<file path="config.mk">
export PLATFORM = ihp-sg13g2
export DESIGN_NAME = pci_cfg_target_flat
export DESIGN_NICKNAME = d
export VERILOG_FILES = /design/src/rtl/pci_cfg_target_if.sv /design/src/rtl/pci_cfg_target.sv /design/src/flat_wrapper.sv
export SDC_FILE = /design/constraint.sdc
export NUM_CORES = 1
export LEC_CHECK = 0
export BUFFER_PORTS_ARGS = -buffer_cell sg13g2_buf_2
export CAP_MARGIN = 30
export CELL_PAD_IN_SITES_DETAIL_PLACEMENT = 0
export CELL_PAD_IN_SITES_GLOBAL_PLACEMENT = 1
export CORE_MARGIN = 18
export CORE_UTILIZATION = 35
export DETAILED_ROUTE_END_ITERATION = 10
export PLACE_DENSITY_LB_ADDON = 0.1
export SLEW_MARGIN = 25
export SYNTH_ARGS = -nofsm -noshare
export SYNTH_HDL_FRONTEND = slang
export SYNTH_SLANG_ARGS = --single-unit
</file>
<file path="constraint.sdc">
create_clock -name pci_clk -period 1.55 [get_ports pci_clk]
set_clock_uncertainty 0.1 [all_clocks]
set_input_delay 0.31 -clock pci_clk [delete_from_list [all_inputs] [get_ports pci_clk]]
set_output_delay 0.31 -clock pci_clk [all_outputs]
set_load 0.03 [all_outputs]
</file>
<file path="src/rtl/pci_cfg_target_if.sv">
// pci_cfg_target_if: shared PCI bus signals between an initiator and the config target
interface pci_cfg_target_if;
  logic        pci_frame_n;
  logic        pci_irdy_n;
  logic        pci_idsel;
  logic [3:0]  pci_cbe_n;
  logic [31:0] pci_ad_in;
  logic [31:0] pci_ad_out;
  logic        pci_ad_oe;
  logic        pci_devsel_n;
  logic        pci_trdy_n;
  logic        pci_stop_n;
  modport master (
    output pci_frame_n, pci_irdy_n, pci_idsel, pci_cbe_n, pci_ad_in,
    input  pci_ad_out, pci_ad_oe, pci_devsel_n, pci_trdy_n, pci_stop_n
  );
  modport slave (
    input  pci_frame_n, pci_irdy_n, pci_idsel, pci_cbe_n, pci_ad_in,
    output pci_ad_out, pci_ad_oe, pci_devsel_n, pci_trdy_n, pci_stop_n
  );
endinterface

</file>
<file path="src/rtl/pci_cfg_target.sv">
// pci_cfg_target: Type-0 config target moving one dword per transaction into or out of a register file
module pci_cfg_target #(
  parameter int          NUM_REGS    = 16,
  parameter int          WAIT_STATES = 0,
  parameter logic [15:0] VENDOR_ID   = 16'h1234,
  parameter logic [15:0] DEVICE_ID   = 16'hABCD
) (
  input logic pci_clk,
  input logic pci_rst_n,
  pci_cfg_target_if.slave bus
);
  localparam int IW = $clog2(NUM_REGS);
  typedef enum logic [2:0] {IDLE, CLAIM, DATA, TURN, BUSY} state_t;
  state_t        state, state_nx;
  logic [IW-1:0] index;
  logic          wr;
  logic [2:0]    cnt;
  logic [31:0]   regs [NUM_REGS];
  logic          claim, xfer, oe;
  logic [31:0]   rdata;
  assign claim = bus.pci_idsel && (bus.pci_cbe_n == 4'hA || bus.pci_cbe_n == 4'hB) && bus.pci_ad_in[1:0] == 2'b00;
  assign xfer  = state == DATA && !bus.pci_irdy_n;
  assign rdata = index == '0 ? {DEVICE_ID, VENDOR_ID} : regs[index];
  assign oe    = state == DATA && !wr;
  assign bus.pci_ad_oe    = oe;
  assign bus.pci_ad_out   = oe ? rdata : '0;
  assign bus.pci_devsel_n = !(state == CLAIM || state == DATA);
  assign bus.pci_trdy_n   = state != DATA;
  assign bus.pci_stop_n   = !(state == DATA && !bus.pci_frame_n);
  // state register
  always_ff @(posedge pci_clk or negedge pci_rst_n)
    if (!pci_rst_n) state <= IDLE;
    else state <= state_nx;
  // next-state decode; address phases are only decoded from IDLE
  always_comb begin
    state_nx = state;
    case (state)
      IDLE:    state_nx = bus.pci_frame_n ? IDLE : claim ? CLAIM : BUSY;
      CLAIM:   state_nx = cnt == '0 ? DATA : CLAIM;
      DATA:    state_nx = bus.pci_irdy_n ? DATA : TURN;
      TURN:    state_nx = (!bus.pci_frame_n || !bus.pci_irdy_n) ? BUSY : IDLE;
      BUSY:    state_nx = (bus.pci_frame_n && bus.pci_irdy_n) ? IDLE : BUSY;
      default: state_nx = IDLE;
    endcase
  end
  // latch index, direction and wait count on a claimed address phase
  always_ff @(posedge pci_clk or negedge pci_rst_n)
    if (!pci_rst_n) begin
      index <= '0;
      wr    <= 1'b0;
      cnt   <= '0;
    end else if (state == IDLE && !bus.pci_frame_n && claim) begin
      index <= bus.pci_ad_in[2+:IW];
      wr    <= bus.pci_cbe_n[0];
      cnt   <= 3'(WAIT_STATES);
    end else if (state == CLAIM && cnt != '0) cnt <= cnt - 3'd1;
  // byte-enabled write on transfer; dword 0 is the read-only ID and never stored
  always_ff @(posedge pci_clk or negedge pci_rst_n)
    if (!pci_rst_n) begin
      for (int i = 0; i < NUM_REGS; i++) regs[i] <= '0;
    end else if (xfer && wr && index != '0) begin
      for (int b = 0; b < 4; b++)
        if (!bus.pci_cbe_n[b]) regs[index][8*b+:8] <= bus.pci_ad_in[8*b+:8];
    end
endmodule

</file>
<file path="src/flat_wrapper.sv">
// flat-port wrapper written by rule: the top's interface ports become plain ports
module pci_cfg_target_flat 
#(
  parameter int          NUM_REGS    = 16,
  parameter int          WAIT_STATES = 0,
  parameter logic [15:0] VENDOR_ID   = 16'h1234,
  parameter logic [15:0] DEVICE_ID   = 16'hABCD
)
  (pci_clk, pci_rst_n, bus_pci_frame_n, bus_pci_irdy_n, bus_pci_idsel, bus_pci_cbe_n, bus_pci_ad_in, bus_pci_ad_out, bus_pci_ad_oe, bus_pci_devsel_n, bus_pci_trdy_n, bus_pci_stop_n);
  pci_cfg_target_if bus_i ();
  input logic pci_clk;
  input logic pci_rst_n;
  input wire logic [$bits(bus_i.pci_frame_n)-1:0] bus_pci_frame_n;
  input wire logic [$bits(bus_i.pci_irdy_n)-1:0] bus_pci_irdy_n;
  input wire logic [$bits(bus_i.pci_idsel)-1:0] bus_pci_idsel;
  input wire logic [$bits(bus_i.pci_cbe_n)-1:0] bus_pci_cbe_n;
  input wire logic [$bits(bus_i.pci_ad_in)-1:0] bus_pci_ad_in;
  output wire logic [$bits(bus_i.pci_ad_out)-1:0] bus_pci_ad_out;
  output wire logic [$bits(bus_i.pci_ad_oe)-1:0] bus_pci_ad_oe;
  output wire logic [$bits(bus_i.pci_devsel_n)-1:0] bus_pci_devsel_n;
  output wire logic [$bits(bus_i.pci_trdy_n)-1:0] bus_pci_trdy_n;
  output wire logic [$bits(bus_i.pci_stop_n)-1:0] bus_pci_stop_n;
  assign bus_i.pci_frame_n = bus_pci_frame_n;
  assign bus_i.pci_irdy_n = bus_pci_irdy_n;
  assign bus_i.pci_idsel = bus_pci_idsel;
  assign bus_i.pci_cbe_n = bus_pci_cbe_n;
  assign bus_i.pci_ad_in = bus_pci_ad_in;
  assign bus_pci_ad_out = bus_i.pci_ad_out;
  assign bus_pci_ad_oe = bus_i.pci_ad_oe;
  assign bus_pci_devsel_n = bus_i.pci_devsel_n;
  assign bus_pci_trdy_n = bus_i.pci_trdy_n;
  assign bus_pci_stop_n = bus_i.pci_stop_n;
  pci_cfg_target #(.NUM_REGS(NUM_REGS), .WAIT_STATES(WAIT_STATES), .VENDOR_ID(VENDOR_ID), .DEVICE_ID(DEVICE_ID)) u_core (.pci_clk(pci_clk), .pci_rst_n(pci_rst_n), .bus(bus_i));
endmodule
</file>
## Word-level counts from Yosys, hierarchy flattened

Cells that the tools add are included.

- $add $sub $neg: 1
- Magnitude comparators: 2
- Eq/ne operators: 7
- Multiplexer cells: 33
- Bitwise operators: 1
- Reduce and logical (&&, ||, !) cells: 27

Operators by type and width:

| cell | count |
|---|---|
| 512-bit two-way mux | 7 |
| 512-bit bitwise mux | 4 |
| 32-bit demux with 4-bit select | 4 |
| 32-bit two-way mux | 5 |
| 32-bit binary-select mux with 4-bit select | 1 |
| 24-bit two-way mux | 1 |
| 3-bit two-way mux | 6 |
| 16-bit two-way mux | 1 |
| 3-bit one-hot mux with 5 select lines | 1 |
| 1-bit logical AND | 12 |
| 4-bit equality test (second input constant) | 2 |
| 8-bit two-way mux | 1 |
| 3-bit by 2-bit equality test with 1-bit output (second input constant) | 2 |
| 3-bit logical NOT | 2 |
| 5-bit >= comparator (second input constant) | 1 |
| 1-bit logical NOT | 5 |
| 5-bit by 1-bit less-than comparator with 1-bit output (second input constant) | 1 |
| 4-bit inverter with 5-bit output | 1 |
| 4-bit logical NOT | 1 |
| 4-bit nonzero test | 1 |
| 3-bit by 1-bit equality test with 1-bit output (second input constant) | 1 |
| 3-bit equality test (second input constant) | 1 |
| 1-bit logical OR | 3 |
| 3-bit by 2-bit != test with 1-bit output (second input constant) | 1 |
| 6 further kinds | 6 |

- Flip-flop bits (word level): 523
- Output and inout port bits: 36

## Logic depth before layout (Yosys ltp)

Gate-level depths: netlist (run 1).

- Depth after elaboration: 16
- Mapped depth: 9

## Least setup slack after synthesis (run 1)

No wires, ideal clock.

- Path type: register to output
- Start: reg u_core.index[1]
- End: out bus_pci_ad_out[6]
- Arrival time: 1234 ps
- Required time: 1140 ps
- Slack: -94 ps
- Cell stages (with the launch flop): 7
- Buffers on the path: 3
- Cells stage by stage: dfrbpq_1 buf_8 buf_4 buf_2 mux4_1 nor2_1 nor4_1

- Cells in the longest elaborated chain, start to end: 6

Ends and longest elaborated chain:

| element | RTL line | text |
|---|---|---|
| from (decl) | pci_cfg_target.sv:15 | `logic [IW-1:0] index;` |
| from (signal assigned) | pci_cfg_target.sv:53 | `index <= bus.pci_ad_in[2+:IW];` |
| 4-bit inverter with 5-bit output (implied by the code) | pci_cfg_target.sv:23 | `assign rdata = index == '0 ? {DEVICE_ID, VENDOR_ID} : regs[index];` |
| 32-bit binary-select mux with 4-bit select | pci_cfg_target.sv:23 |  |
| 32-bit two-way mux (implied by the code) (2 in series) | pci_cfg_target.sv:23 |  |
| 32-bit two-way mux * | pci_cfg_target.sv:23 |  |
| 32-bit two-way mux * | pci_cfg_target.sv:26 | `assign bus.pci_ad_out = oe ? rdata : '0;` |
| to (decl) | flat_wrapper.sv:18 | `output wire logic [$bits(bus_i.pci_ad_out)-1:0] bus_pci_ad_out;` |

Mark *: on every way between the ends. The rest lies on a longest branch, timed or not. The select of a mux whose other input is x is not followed.

## Worst setup path in the final report (run 1)

- Start: reg u_core.index[0]
- End: out bus_pci_ad_out[26]

Same word-level chain as after synthesis.

==> impl_metrics.json, run 1 <==
{
  "nFillCells": 6818,
  "antenna_cells": 0,
  "syn_avg_cell_area_um2": 25.8,
  "synth_most_common_cell": "mux2_1",
  "track_usage_pct": 8.26,
  "fanout_violations": 1,
  "end_kind": "output pin",
  "maxSlewViolCount": 0,
  "clk_pin_slew_worst_paths_ps": 20,
  "dr.pass1.iters": 4,
  "syn-instance-count": 1666,
  "syn-num-nets": 1707,
  "synthFlopType": "dfrbpq_1",
  "path_max_fanout": 7,
  "period_needed_ps": 1950,
  "routed_wl_um": 94700,
  "remaining_drc_errors": 0,
  "cts_hold_buf": 0,
  "timing.rr.start": "u_core.index[1]$_DFFE_PN0P_",
  "synth-seq-cells": 491,
  "antenna_found_initial": 0,
  "hp-start": "bus_pci_ad_in[3]",
  "layout_worst_path_cycle_share_pct": 126,
  "nets": 2101,
  "overflow": 0,
  "worst_slew_pin_slew_ps": 286,
  "cts-root-buf": "buf_16",
  "hold_slack_ps": 97.0,
  "yosys-top-cells-area": "dfrbpq_1 56%, mux2_1 23%, mux4_1 7.1%",
  "drt_iter0_markers": 610,
  "start_kind": "flop",
  "grt_setup_unrepaired": "true",
  "ir_drop_mv": 8.20,
  "post_route_cells_drive_above_1_share_pct": 24.0,
  "cap_violations": 0,
  "ioPinCount": 77,
  "die_y_um": 386,
  "wl_per_cell_um": 45.9,
  "numCtsBuffers": 79,
  "critPathLaunch": "u_core.index[0]$_DFFE_PN0P_",
  "grt_pass1_vias": 16321,
  "worst_hold_path_type": "in -> reg",
  "synth_cell_types": 33,
  "core_area_um2": 122000,
  "seq_area_frac_synth_pct": 56.1,
  "grt_max_degree": 17,
  "syn_area_um2": 42900,
  "final_core_util_pct": 42.9,
  "powerDensity_nw_per_um2": 584,
  "critical_path_class": "reg -> out",
  "grt_pass1_wl_um": 137000,
  "gp_congestion": 0.461,
  "arrival_ps": 1540,
  "vias_per_cell": 6.98,
  "multi_input_area_um2": 16600,
  "yosysTopAreaCell": "dfrbpq_1",
  "fmax_ghz": 0.513,
  "port_buffers": 76,
  "slew_headroom_pct": 88.6,
  "insertion_delay_ps": 330,
  "yosys_warnings": 1,
  "leakage_nw": 4800,
  "violations": "max-fanout violations, negative setup slack",
  "clockBufferDepth": 3,
  "regArea_um2": 24100,
  "clock_sinks": 491,
  "dieArea_um2": 149000,
  "fin_total_pwr_mw": 30.4,
  "initial_core_util_pct": 35.3,
  "critPathRequiredTime_ps": 1140,
  "synth_top_cell_area_share_pct": 56.1,
  "fp-row-count": 92,
  "status": "finished with violations",
  "dp_hpwl_um": 67100,
  "setup_ws_ps": -398,
  "setup_viol": 97,
  "cts_htree_levels": 4,
  "nWellTaps": 0,
  "final_hold_viol_count": 0,
  "cts_tree": "done",
  "drt.antenna.violating_nets": 0,
  "syn_to_final_growth_pct": 21.4,
  "die_w_um": 386,
  "vias": 14384,
  "synth.top_cells.by_count": "537 x mux2_1, 491 x dfrbpq_1, 84 x buf_1, 80 x mux4_1, 58 x buf_4"
}
-- stage by stage --
| stage | setup TNS (ps) | worst slack (ps) | instance area (µm²) | std cells |
|---|---|---|---|---|
| 2_1_floorplan | -493 | -85.7 | 43000 | 1666 |
| 6_report | -13440 | -398 | 52100 | 2061 |
| 4_1_cts | -13820 | -491 | 51200 | 2038 |
| 3_3_place_gp | -17190 | -198 | 46600 | 1940 |
| 5_1_grt | -22130 | -562 | 52100 | 2061 |
| 3_5_place_dp | -14140 | -237 | 46700 | 1942 |
-- logic make-up (layout without fill, tap and decap cells) --
| family | after synthesis | count (layout) | share of synthesized area (%) |
|---|---|---|---|
| multiplexers | 617 | 617 | 29.8 |
| flip-flops | 491 | 491 | 56.1 |
| buffers and inverters | 224 | 619 | 5.97 |
| AND/OR/NAND/NOR | 209 | 209 | 4.83 |
| AO/OA/AOI/OAI | 125 | 125 | 3.33 |
-- path summary, 6_finish.rpt --
check	endpoint	slack (ps)	cells past startpoint
worst max-delay path	bus_pci_ad_out[26]	-400	8
worst min-delay path	u_core.regs[163]$_DFFE_PN0P_	100	2
worst max register to register	u_core.regs[376]$_DFFE_PN0P_	-60	10
worst min register to register	u_core.regs[393]$_DFFE_PN0P_	210	1
max in group asynchronous	u_core.regs[160]$_DFFE_PN0P_	450	5
min in group asynchronous	u_core.regs[158]$_DFFE_PN0P_	350	3
-- cells in the final DEF, fill, tap and decap left out, drive strengths merged --
master,count
nor4,30
and2,20
nand2b,41
o21ai,45
nand2,11
and4,1
a22oi,5
nor3,6
buf,609
nand3,45
mux4,80
dfrbpq,491
mux2,537
nand4,2
nor2,36
a221oi,44
nor2b,6
a21o,13
or2,4
inv,10
or4,6
a21oi,18
and3,1
-- routing by layer --
layer   routed length, µm  up-vias  GRT usage, %  part of all wire (%)
Metal1                  -     7373             -                     -
Metal4                726        2             0                  0.77
Metal2              48900     6907          19.0                    52
Metal3              45100      102          14.4                    48
Metal5                  3        -             0                0.0032
-- layout make-up --
| cell class | count | area share, % |
|---|---|---|
| Sequential cell | 491 | 46.2 |
| Multi-Input combinational cell | 951 | 31.8 |
| Timing Repair Buffer | 527 | 14.7 |
| Clock buffer | 82 | 7.14 |
| Inverter | 10 | 0.160 |
-- worst max-delay path: stages (launching register included) --
cell	delay (ps)
dfrbpq_2	210
buf_8	100
buf_4	80
buf_16	80
buf_8	70
mux4_1	220
o21ai_1	90
nor4_2	180
buf_2	160
-- report_power, final --
group          switching (mW)  internal [mW]  total [mW]
registers              0.0414           17.3        17.3
logic                   0.713          0.733        1.45
clock network            3.97           7.68        11.7
total                    4.73           25.7        30.4
-- sequential cells by signal, summed over array words and instances (netlist names) --
signal / flops
u_core.state: 3
u_core.cnt: 3
u_core.index: 4
u_core.wr: 1
u_core.regs: 480
-- what timing repair did --
action / in CTS / in global routing
resized for setup: 90 / 75
setup buffers: 26 / 24
setup endpoints to repair: 240 / 380
pin swaps: 39 / 43
(Power assumes the default switching activity.)
==> run 2, diff against run 1 <==
--- a/config.mk
+++ b/config.mk
@@ -13,6 +13,7 @@
 export CORE_UTILIZATION = 35
 export DETAILED_ROUTE_END_ITERATION = 10
 export PLACE_DENSITY_LB_ADDON = 0.1
+export RECOVER_POWER = 25
 export SLEW_MARGIN = 25
 export SYNTH_ARGS = -nofsm -noshare
 export SYNTH_HDL_FRONTEND = slang
==> run 2 against run 1 <==
  * The run still ends with max-fanout violations, negative setup slack unresolved
  * Clock power hardly changed
  * Core utilization shrank 0.16 points
  * Register-to-register slack about the same
  * Hold slack improved by 1.7 ps
  * First-iteration DRC count is 3.0% lower
  * Global-route usage is the same
  * Routed wire length hardly changed
  * Total power is 0.11% lower
  * Critical path type unchanged
==> impl_metrics.json, run 2 (same netlist as run 1, synthesis figures left out) <==
{
  "status": "finished with violations",
  "violations": "max-fanout violations, negative setup slack",
  "overflow": 0,
  "path_max_fanout": 8,
  "grt_pass1_vias": 16321,
  "period_needed_ps": 1950,
  "clock_sinks": 491,
  "fin_cells": 2061,
  "remaining_drc_errors": 0,
  "layout_worst_path_cycle_share_pct": 126,
  "slew_headroom_pct": 87.1,
  "maxSlewViolCount": 0,
  "dp_hpwl_um": 67100,
  "placedInstanceArea_um2": 46700,
  "numCtsBuffers": 79,
  "fanout_violations": 1,
  "vias_per_cell": 6.98,
  "antenna_cells": 0,
  "antenna_found_initial": 0,
  "leakage_nw": 4800,
  "track_usage_pct": 8.26,
  "critical_path_class": "reg -> out",
  "largest_reg_flops": 480,
  "core_area_um2": 122000,
  "fmax_ghz": 0.512,
  "dr.pass1.iters": 4,
  "wl_per_cell_um": 45.9,
  "stdcell_area_um2": 51900,
  "cpMostUsedCell": "buf_8",
  "final_hold_viol_count": 0,
  "worst_hold_path_type": "in -> reg",
  "insertion_delay_ps": 330,
  "reg.largest.list": "u_core.regs x480, u_core.index x4",
  "nWellTaps": 0,
  "cts_htree_levels": 4,
  "initial_core_util_pct": 35.3,
  "die_y_um": 386,
  "powerDensity_nw_per_um2": 586,
  "grt_setup_unrepaired": "true",
  "layout_commonest_cell": "mux2_1",
  "gp_congestion": 0.461,
  "grt_pass1_wl_um": 137000,
  "fp-row-count": 92,
  "worst_slew_pin_slew_ps": 322,
  "cap_violations": 0,
  "placedCellCount": 1942,
  "drt_iter0_markers": 592,
  "drt.antenna.violating_nets": 0,
  "setup_ws_ps": -402,
  "critPathRequiredTime_ps": 1140,
  "setup_viol": 97,
  "clockBufferDepth": 3,
  "post_route_cells_drive_above_1_share_pct": 22.5,
  "cts_tree": "done",
  "clk_pin_slew_worst_paths_ps": 20,
  "start_kind": "flop",
  "routed_wl_um": 94700,
  "nets": 2101,
  "nFillCells": 6833,
  "grt_max_degree": 17,
  "arrival_ps": 1540,
  "slowest_stage": "nor4_2",
  "cts_hold_buf": 0,
  "ir_drop_mv": 8.14,
  "die_w_um": 386,
  "layout_common_cells": "537 x mux2_1, 487 x dfrbpq_1, 213 x buf_1",
  "crit_path_max_incr_delay_ps": 300,
  "end_kind": "output pin",
  "path_cells": "buf_16, nor2b_2, buf_8, buf_8, a221oi_1, nor4_2, buf_8",
  "cts-root-buf": "buf_16",
  "vias": 14388,
  "syn_to_final_growth_pct": 20.9,
  "ioPinCount": 77,
  "post-place-ws_ps": -237,
  "hold_slack_ps": 98.7,
  "dieArea_um2": 149000,
  "port_buffers": 76,
  "top_register": "u_core.regs"
}
-- run 2: cell types whose count changed in the layout (fill, tap and decap cells not counted) --
cell   delta
buf_1    +31
buf_2    -17
buf_4     -7
buf_8     -7
-- run 2: worst max-delay path: cells and delay by family, from the launching register on --
family,cells,cell delay (ps)
buf+inv,4,440
simple gates,2,430
flops,1,230
compound gates,1,110
-- run 2: metal layers --
layer,GRT usage [%],wire [µm]
Metal4,0,795
Metal3,14.4,45100
Metal2,19.0,48800
Metal5,0,1
-- run 2: stage by stage --
| stage | util [%] | power, mW | setup TNS (ps) |
|---|---|---|---|
| after floorplan | - | 18.1 | -493 |
| after detailed placement | 38.4 | 18.8 | -14140 |
| after global placement | 38.4 | 18.8 | -17190 |
| after global routing | 42.7 | 31.1 | -22130 |
| final | 42.7 | 30.4 | -13430 |
| after CTS | 42.2 | 30.5 | -13820 |
-- run 2: timing repair --
action                     4_1_cts  5_1_grt
setup buffers                   26       24
pin swaps                       39       43
setup endpoints to repair      240      380
resized for setup               90       75
-- run 2: worst paths after layout --
kind,startpoint,slack (ps),end,depth (start not counted)
worst max-delay path,u_core.index[1]$_DFFE_PN0P_,-400,bus_pci_ad_out[20],7
worst min-delay path,bus_pci_ad_in[3],100,u_core.regs[163]$_DFFE_PN0P_,2
worst max register to register,u_core.index[1]$_DFFE_PN0P_,-60,u_core.regs[376]$_DFFE_PN0P_,10
max in group asynchronous,pci_rst_n,150,u_core.regs[78]$_DFFE_PN0P_,5
min in group asynchronous,pci_rst_n,480,u_core.regs[65]$_DFFE_PN0P_,2
worst min register to register,u_core.regs[393]$_DFFE_PN0P_,210,u_core.regs[393]$_DFFE_PN0P_,1
-- run 2: layout make-up --
cell class	instances	area (µm²)	area share, %
clock buffers	82	3720	7.17
inverters	10	83.5	0.161
multi-input cells	951	16600	31.9
flip-flops and latches	491	24100	46.4
repair buffers	527	7450	14.4
-- run 2: power breakdown --
group / internal [mW] / switching, mW / total, mW
registers: 17.3 / 0.0413 / 17.3
clock network: 7.68 / 3.97 / 11.7
logic: 0.708 / 0.710 / 1.42
==> run 3, diff against run 2 <==
--- a/config.mk
+++ b/config.mk
@@ -9,8 +9,10 @@
 export CAP_MARGIN = 30
 export CELL_PAD_IN_SITES_DETAIL_PLACEMENT = 0
 export CELL_PAD_IN_SITES_GLOBAL_PLACEMENT = 1
+export CORE_ASPECT_RATIO = 1.5
 export CORE_MARGIN = 18
 export CORE_UTILIZATION = 35
+export CTS_BUF_LIST = sg13g2_buf_2 sg13g2_buf_4 sg13g2_buf_8
 export DETAILED_ROUTE_END_ITERATION = 10
 export PLACE_DENSITY_LB_ADDON = 0.1
 export RECOVER_POWER = 25
==> run 3 against run 2 <==
  * The run still ends with max-fanout violations, negative setup slack unresolved
  * Largest cell class unchanged
  * Total power down 15%
  * Register-to-register slack got worse by 40 ps
  * Fmax shrank 2.4%
  * First-iteration DRC count is 6.1% higher
  * Critical endpoint is now bus_pci_ad_out[0]
  * Clock power decreased by 39%
  * Core utilization fell by 1.2 points
==> impl_metrics.json, run 3 (same netlist as run 1, synthesis figures left out) <==
{
  "status": "finished with violations",
  "violations": "max-fanout violations, negative setup slack",
  "numCtsBuffers": 79,
  "initial_core_util_pct": 35.2,
  "clk_pin_slew_worst_paths_ps": 30,
  "grt_pass1_wl_um": 139000,
  "insertion_delay_ps": 360,
  "setup_ws_ps": -451,
  "slew_headroom_pct": 85.6,
  "reg2reg_to": "u_core.regs[377]$_DFFE_PN0P_",
  "final_hold_viol_count": 0,
  "ioPinCount": 77,
  "routed_wl_um": 96600,
  "overflow": 0,
  "stdcell_area_um2": 50600,
  "leakage_nw": 4880,
  "worst_slew_pin_slew_ps": 362,
  "fmax_ghz": 0.500,
  "period_needed_ps": 2000,
  "dp_hpwl_um": 68900,
  "ir_drop_mv": 4.04,
  "layout_common_cells": "537 x mux2_1, 487 x dfrbpq_1, 216 x buf_8",
  "vias": 14694,
  "path_max_fanout": 7,
  "cts_htree_levels": 4,
  "syn_to_final_growth_pct": 18.0,
  "cap_violations": 0,
  "largest_reg_flops": 480,
  "reg.largest.list": "u_core.regs x480, u_core.index x4",
  "nets": 2103,
  "placedCellCount": 1935,
  "gp_congestion": 0.465,
  "nWellTaps": 0,
  "fp-row-count": 113,
  "remaining_drc_errors": 0,
  "reg2reg_depth": 10,
  "die_y_um": 465,
  "hold_slack_ps": 93.6,
  "grt_setup_unrepaired": "true",
  "cts-root-buf": "buf_8",
  "ff2ff_setup_slack_ps": -100,
  "post_route_cells_drive_above_1_share_pct": 22.7,
  "vias_per_cell": 7.12,
  "maxSlewViolCount": 0,
  "layout_worst_path_cycle_share_pct": 129,
  "fanout_violations": 1,
  "clockBufferDepth": 3,
  "drt.antenna.violating_nets": 0,
  "worst_hold_path_type": "in -> reg",
  "hp-start": "bus_pci_ad_in[4]",
  "dr.pass1.iters": 4,
  "fin_cells": 2063,
  "hold_path_depth": 2,
  "powerDensity_nw_per_um2": 513,
  "critPathRequiredTime_ps": 1140,
  "hold_path_end": "u_core.regs[36]$_DFFE_PN0P_",
  "die_w_um": 322,
  "grt_pass1_vias": 16216,
  "core_area_um2": 122000,
  "critical_path_class": "reg -> out",
  "end_kind": "output pin",
  "wl_per_cell_um": 46.8,
  "grt_max_degree": 17,
  "port_buffers": 76,
  "dieArea_um2": 150000,
  "placedInstanceArea_um2": 46900,
  "layout_commonest_cell": "mux2_1",
  "timing.rr.start": "u_core.index[1]$_DFFE_PN0P_",
  "top_register": "u_core.regs",
  "arrival_ps": 1590,
  "drt_iter0_markers": 628,
  "cts_tree": "done",
  "clock_sinks": 491,
  "antenna_cells": 0,
  "start_kind": "flop",
  "track_usage_pct": 8.44,
  "setup_viol": 97,
  "antenna_found_initial": 1
}
run 3: cell types whose count changed in the layout (fill, tap and decap cells not counted), moves of 3 or more:
cell           before  now
buf_1             213  195
buf_16            112   39
buf_2             124  120
buf_4              39   32
buf_8             121  216
dlygate4sd3_1       0    8
nor2_1             23   27
nor2_2             13    9
nor4_1              2    5
nor4_2             28   25
run 3: worst max-delay path by stage:
stage,endpoint,startpoint,slack [ps],cells after the start
4_1_cts,bus_pci_ad_out[3],u_core.index[1]$_DFFE_PN0P_,-520,8
3_5_place_dp,bus_pci_ad_out[22],u_core.index[1]$_DFFE_PN0P_,-170,7
2_1_floorplan,bus_pci_ad_out[20],u_core.index[1]$_DFFE_PN0P_,-90,6
5_1_grt,bus_pci_ad_out[5],u_core.index[1]$_DFFE_PN0P_,-630,10
6_report,bus_pci_ad_out[0],u_core.index[1]$_DFFE_PN0P_,-450,9
3_3_place_gp,bus_pci_ad_out[22],u_core.index[1]$_DFFE_PN0P_,-170,7
run 3: worst max-delay path, stage by stage (launching register included):
cell,delay (ps)
dfrbpq_2,220
buf_16,100
buf_16,80
buf_8,70
mux4_1,190
and2_1,100
a22oi_1,60
a221oi_1,180
buf_2,140
buf_8,90
run 3: where the power goes:
part / internal [mW] / total (mW) / switching [mW]
logic: 0.754 / 1.48 / 0.724
clock network: 3.86 / 7.19 / 3.33
registers: 17.2 / 17.3 / 0.0446
run 3: metal layers:
layer | global-route usage (%) | wire (µm)
Metal2 | 21.1 | 53900
Metal5 | 0 | 0
Metal4 | 0.0337 | 1020
Metal3 | 13.3 | 41700
run 3: what timing repair did:
action,in CTS,in global routing
pin swaps,40,45
setup buffers,35,19
setup endpoints to repair,268,266
hold endpoints to repair,4,21
gates resized for setup,99,80
hold buffers,1,7
run 3: cell type report:
class,instances,area (µm²)
fillers,6972,71400
flip-flops and latches,491,24100
multi-input cells,951,16500
repair buffers,529,8050
clock buffers,81,1910
inverters,10,76.2
clock inverters,1,10.9
run 3: stage by stage:
| stage | setup WS [ps] | TNS, ps | utilization (%) | power (mW) |
|---|---|---|---|---|
| after floorplan | -85.7 | -493 | - | 18.1 |
| after global placement | -171 | -9820 | 38.4 | 18.8 |
| after detailed placement | -174 | -14640 | 38.5 | 18.8 |
| after CTS | -519 | -18610 | 41.0 | 26.0 |
| after global routing | -629 | -26860 | 41.5 | 26.6 |
| final | -451 | -16120 | 41.5 | 26.0 |
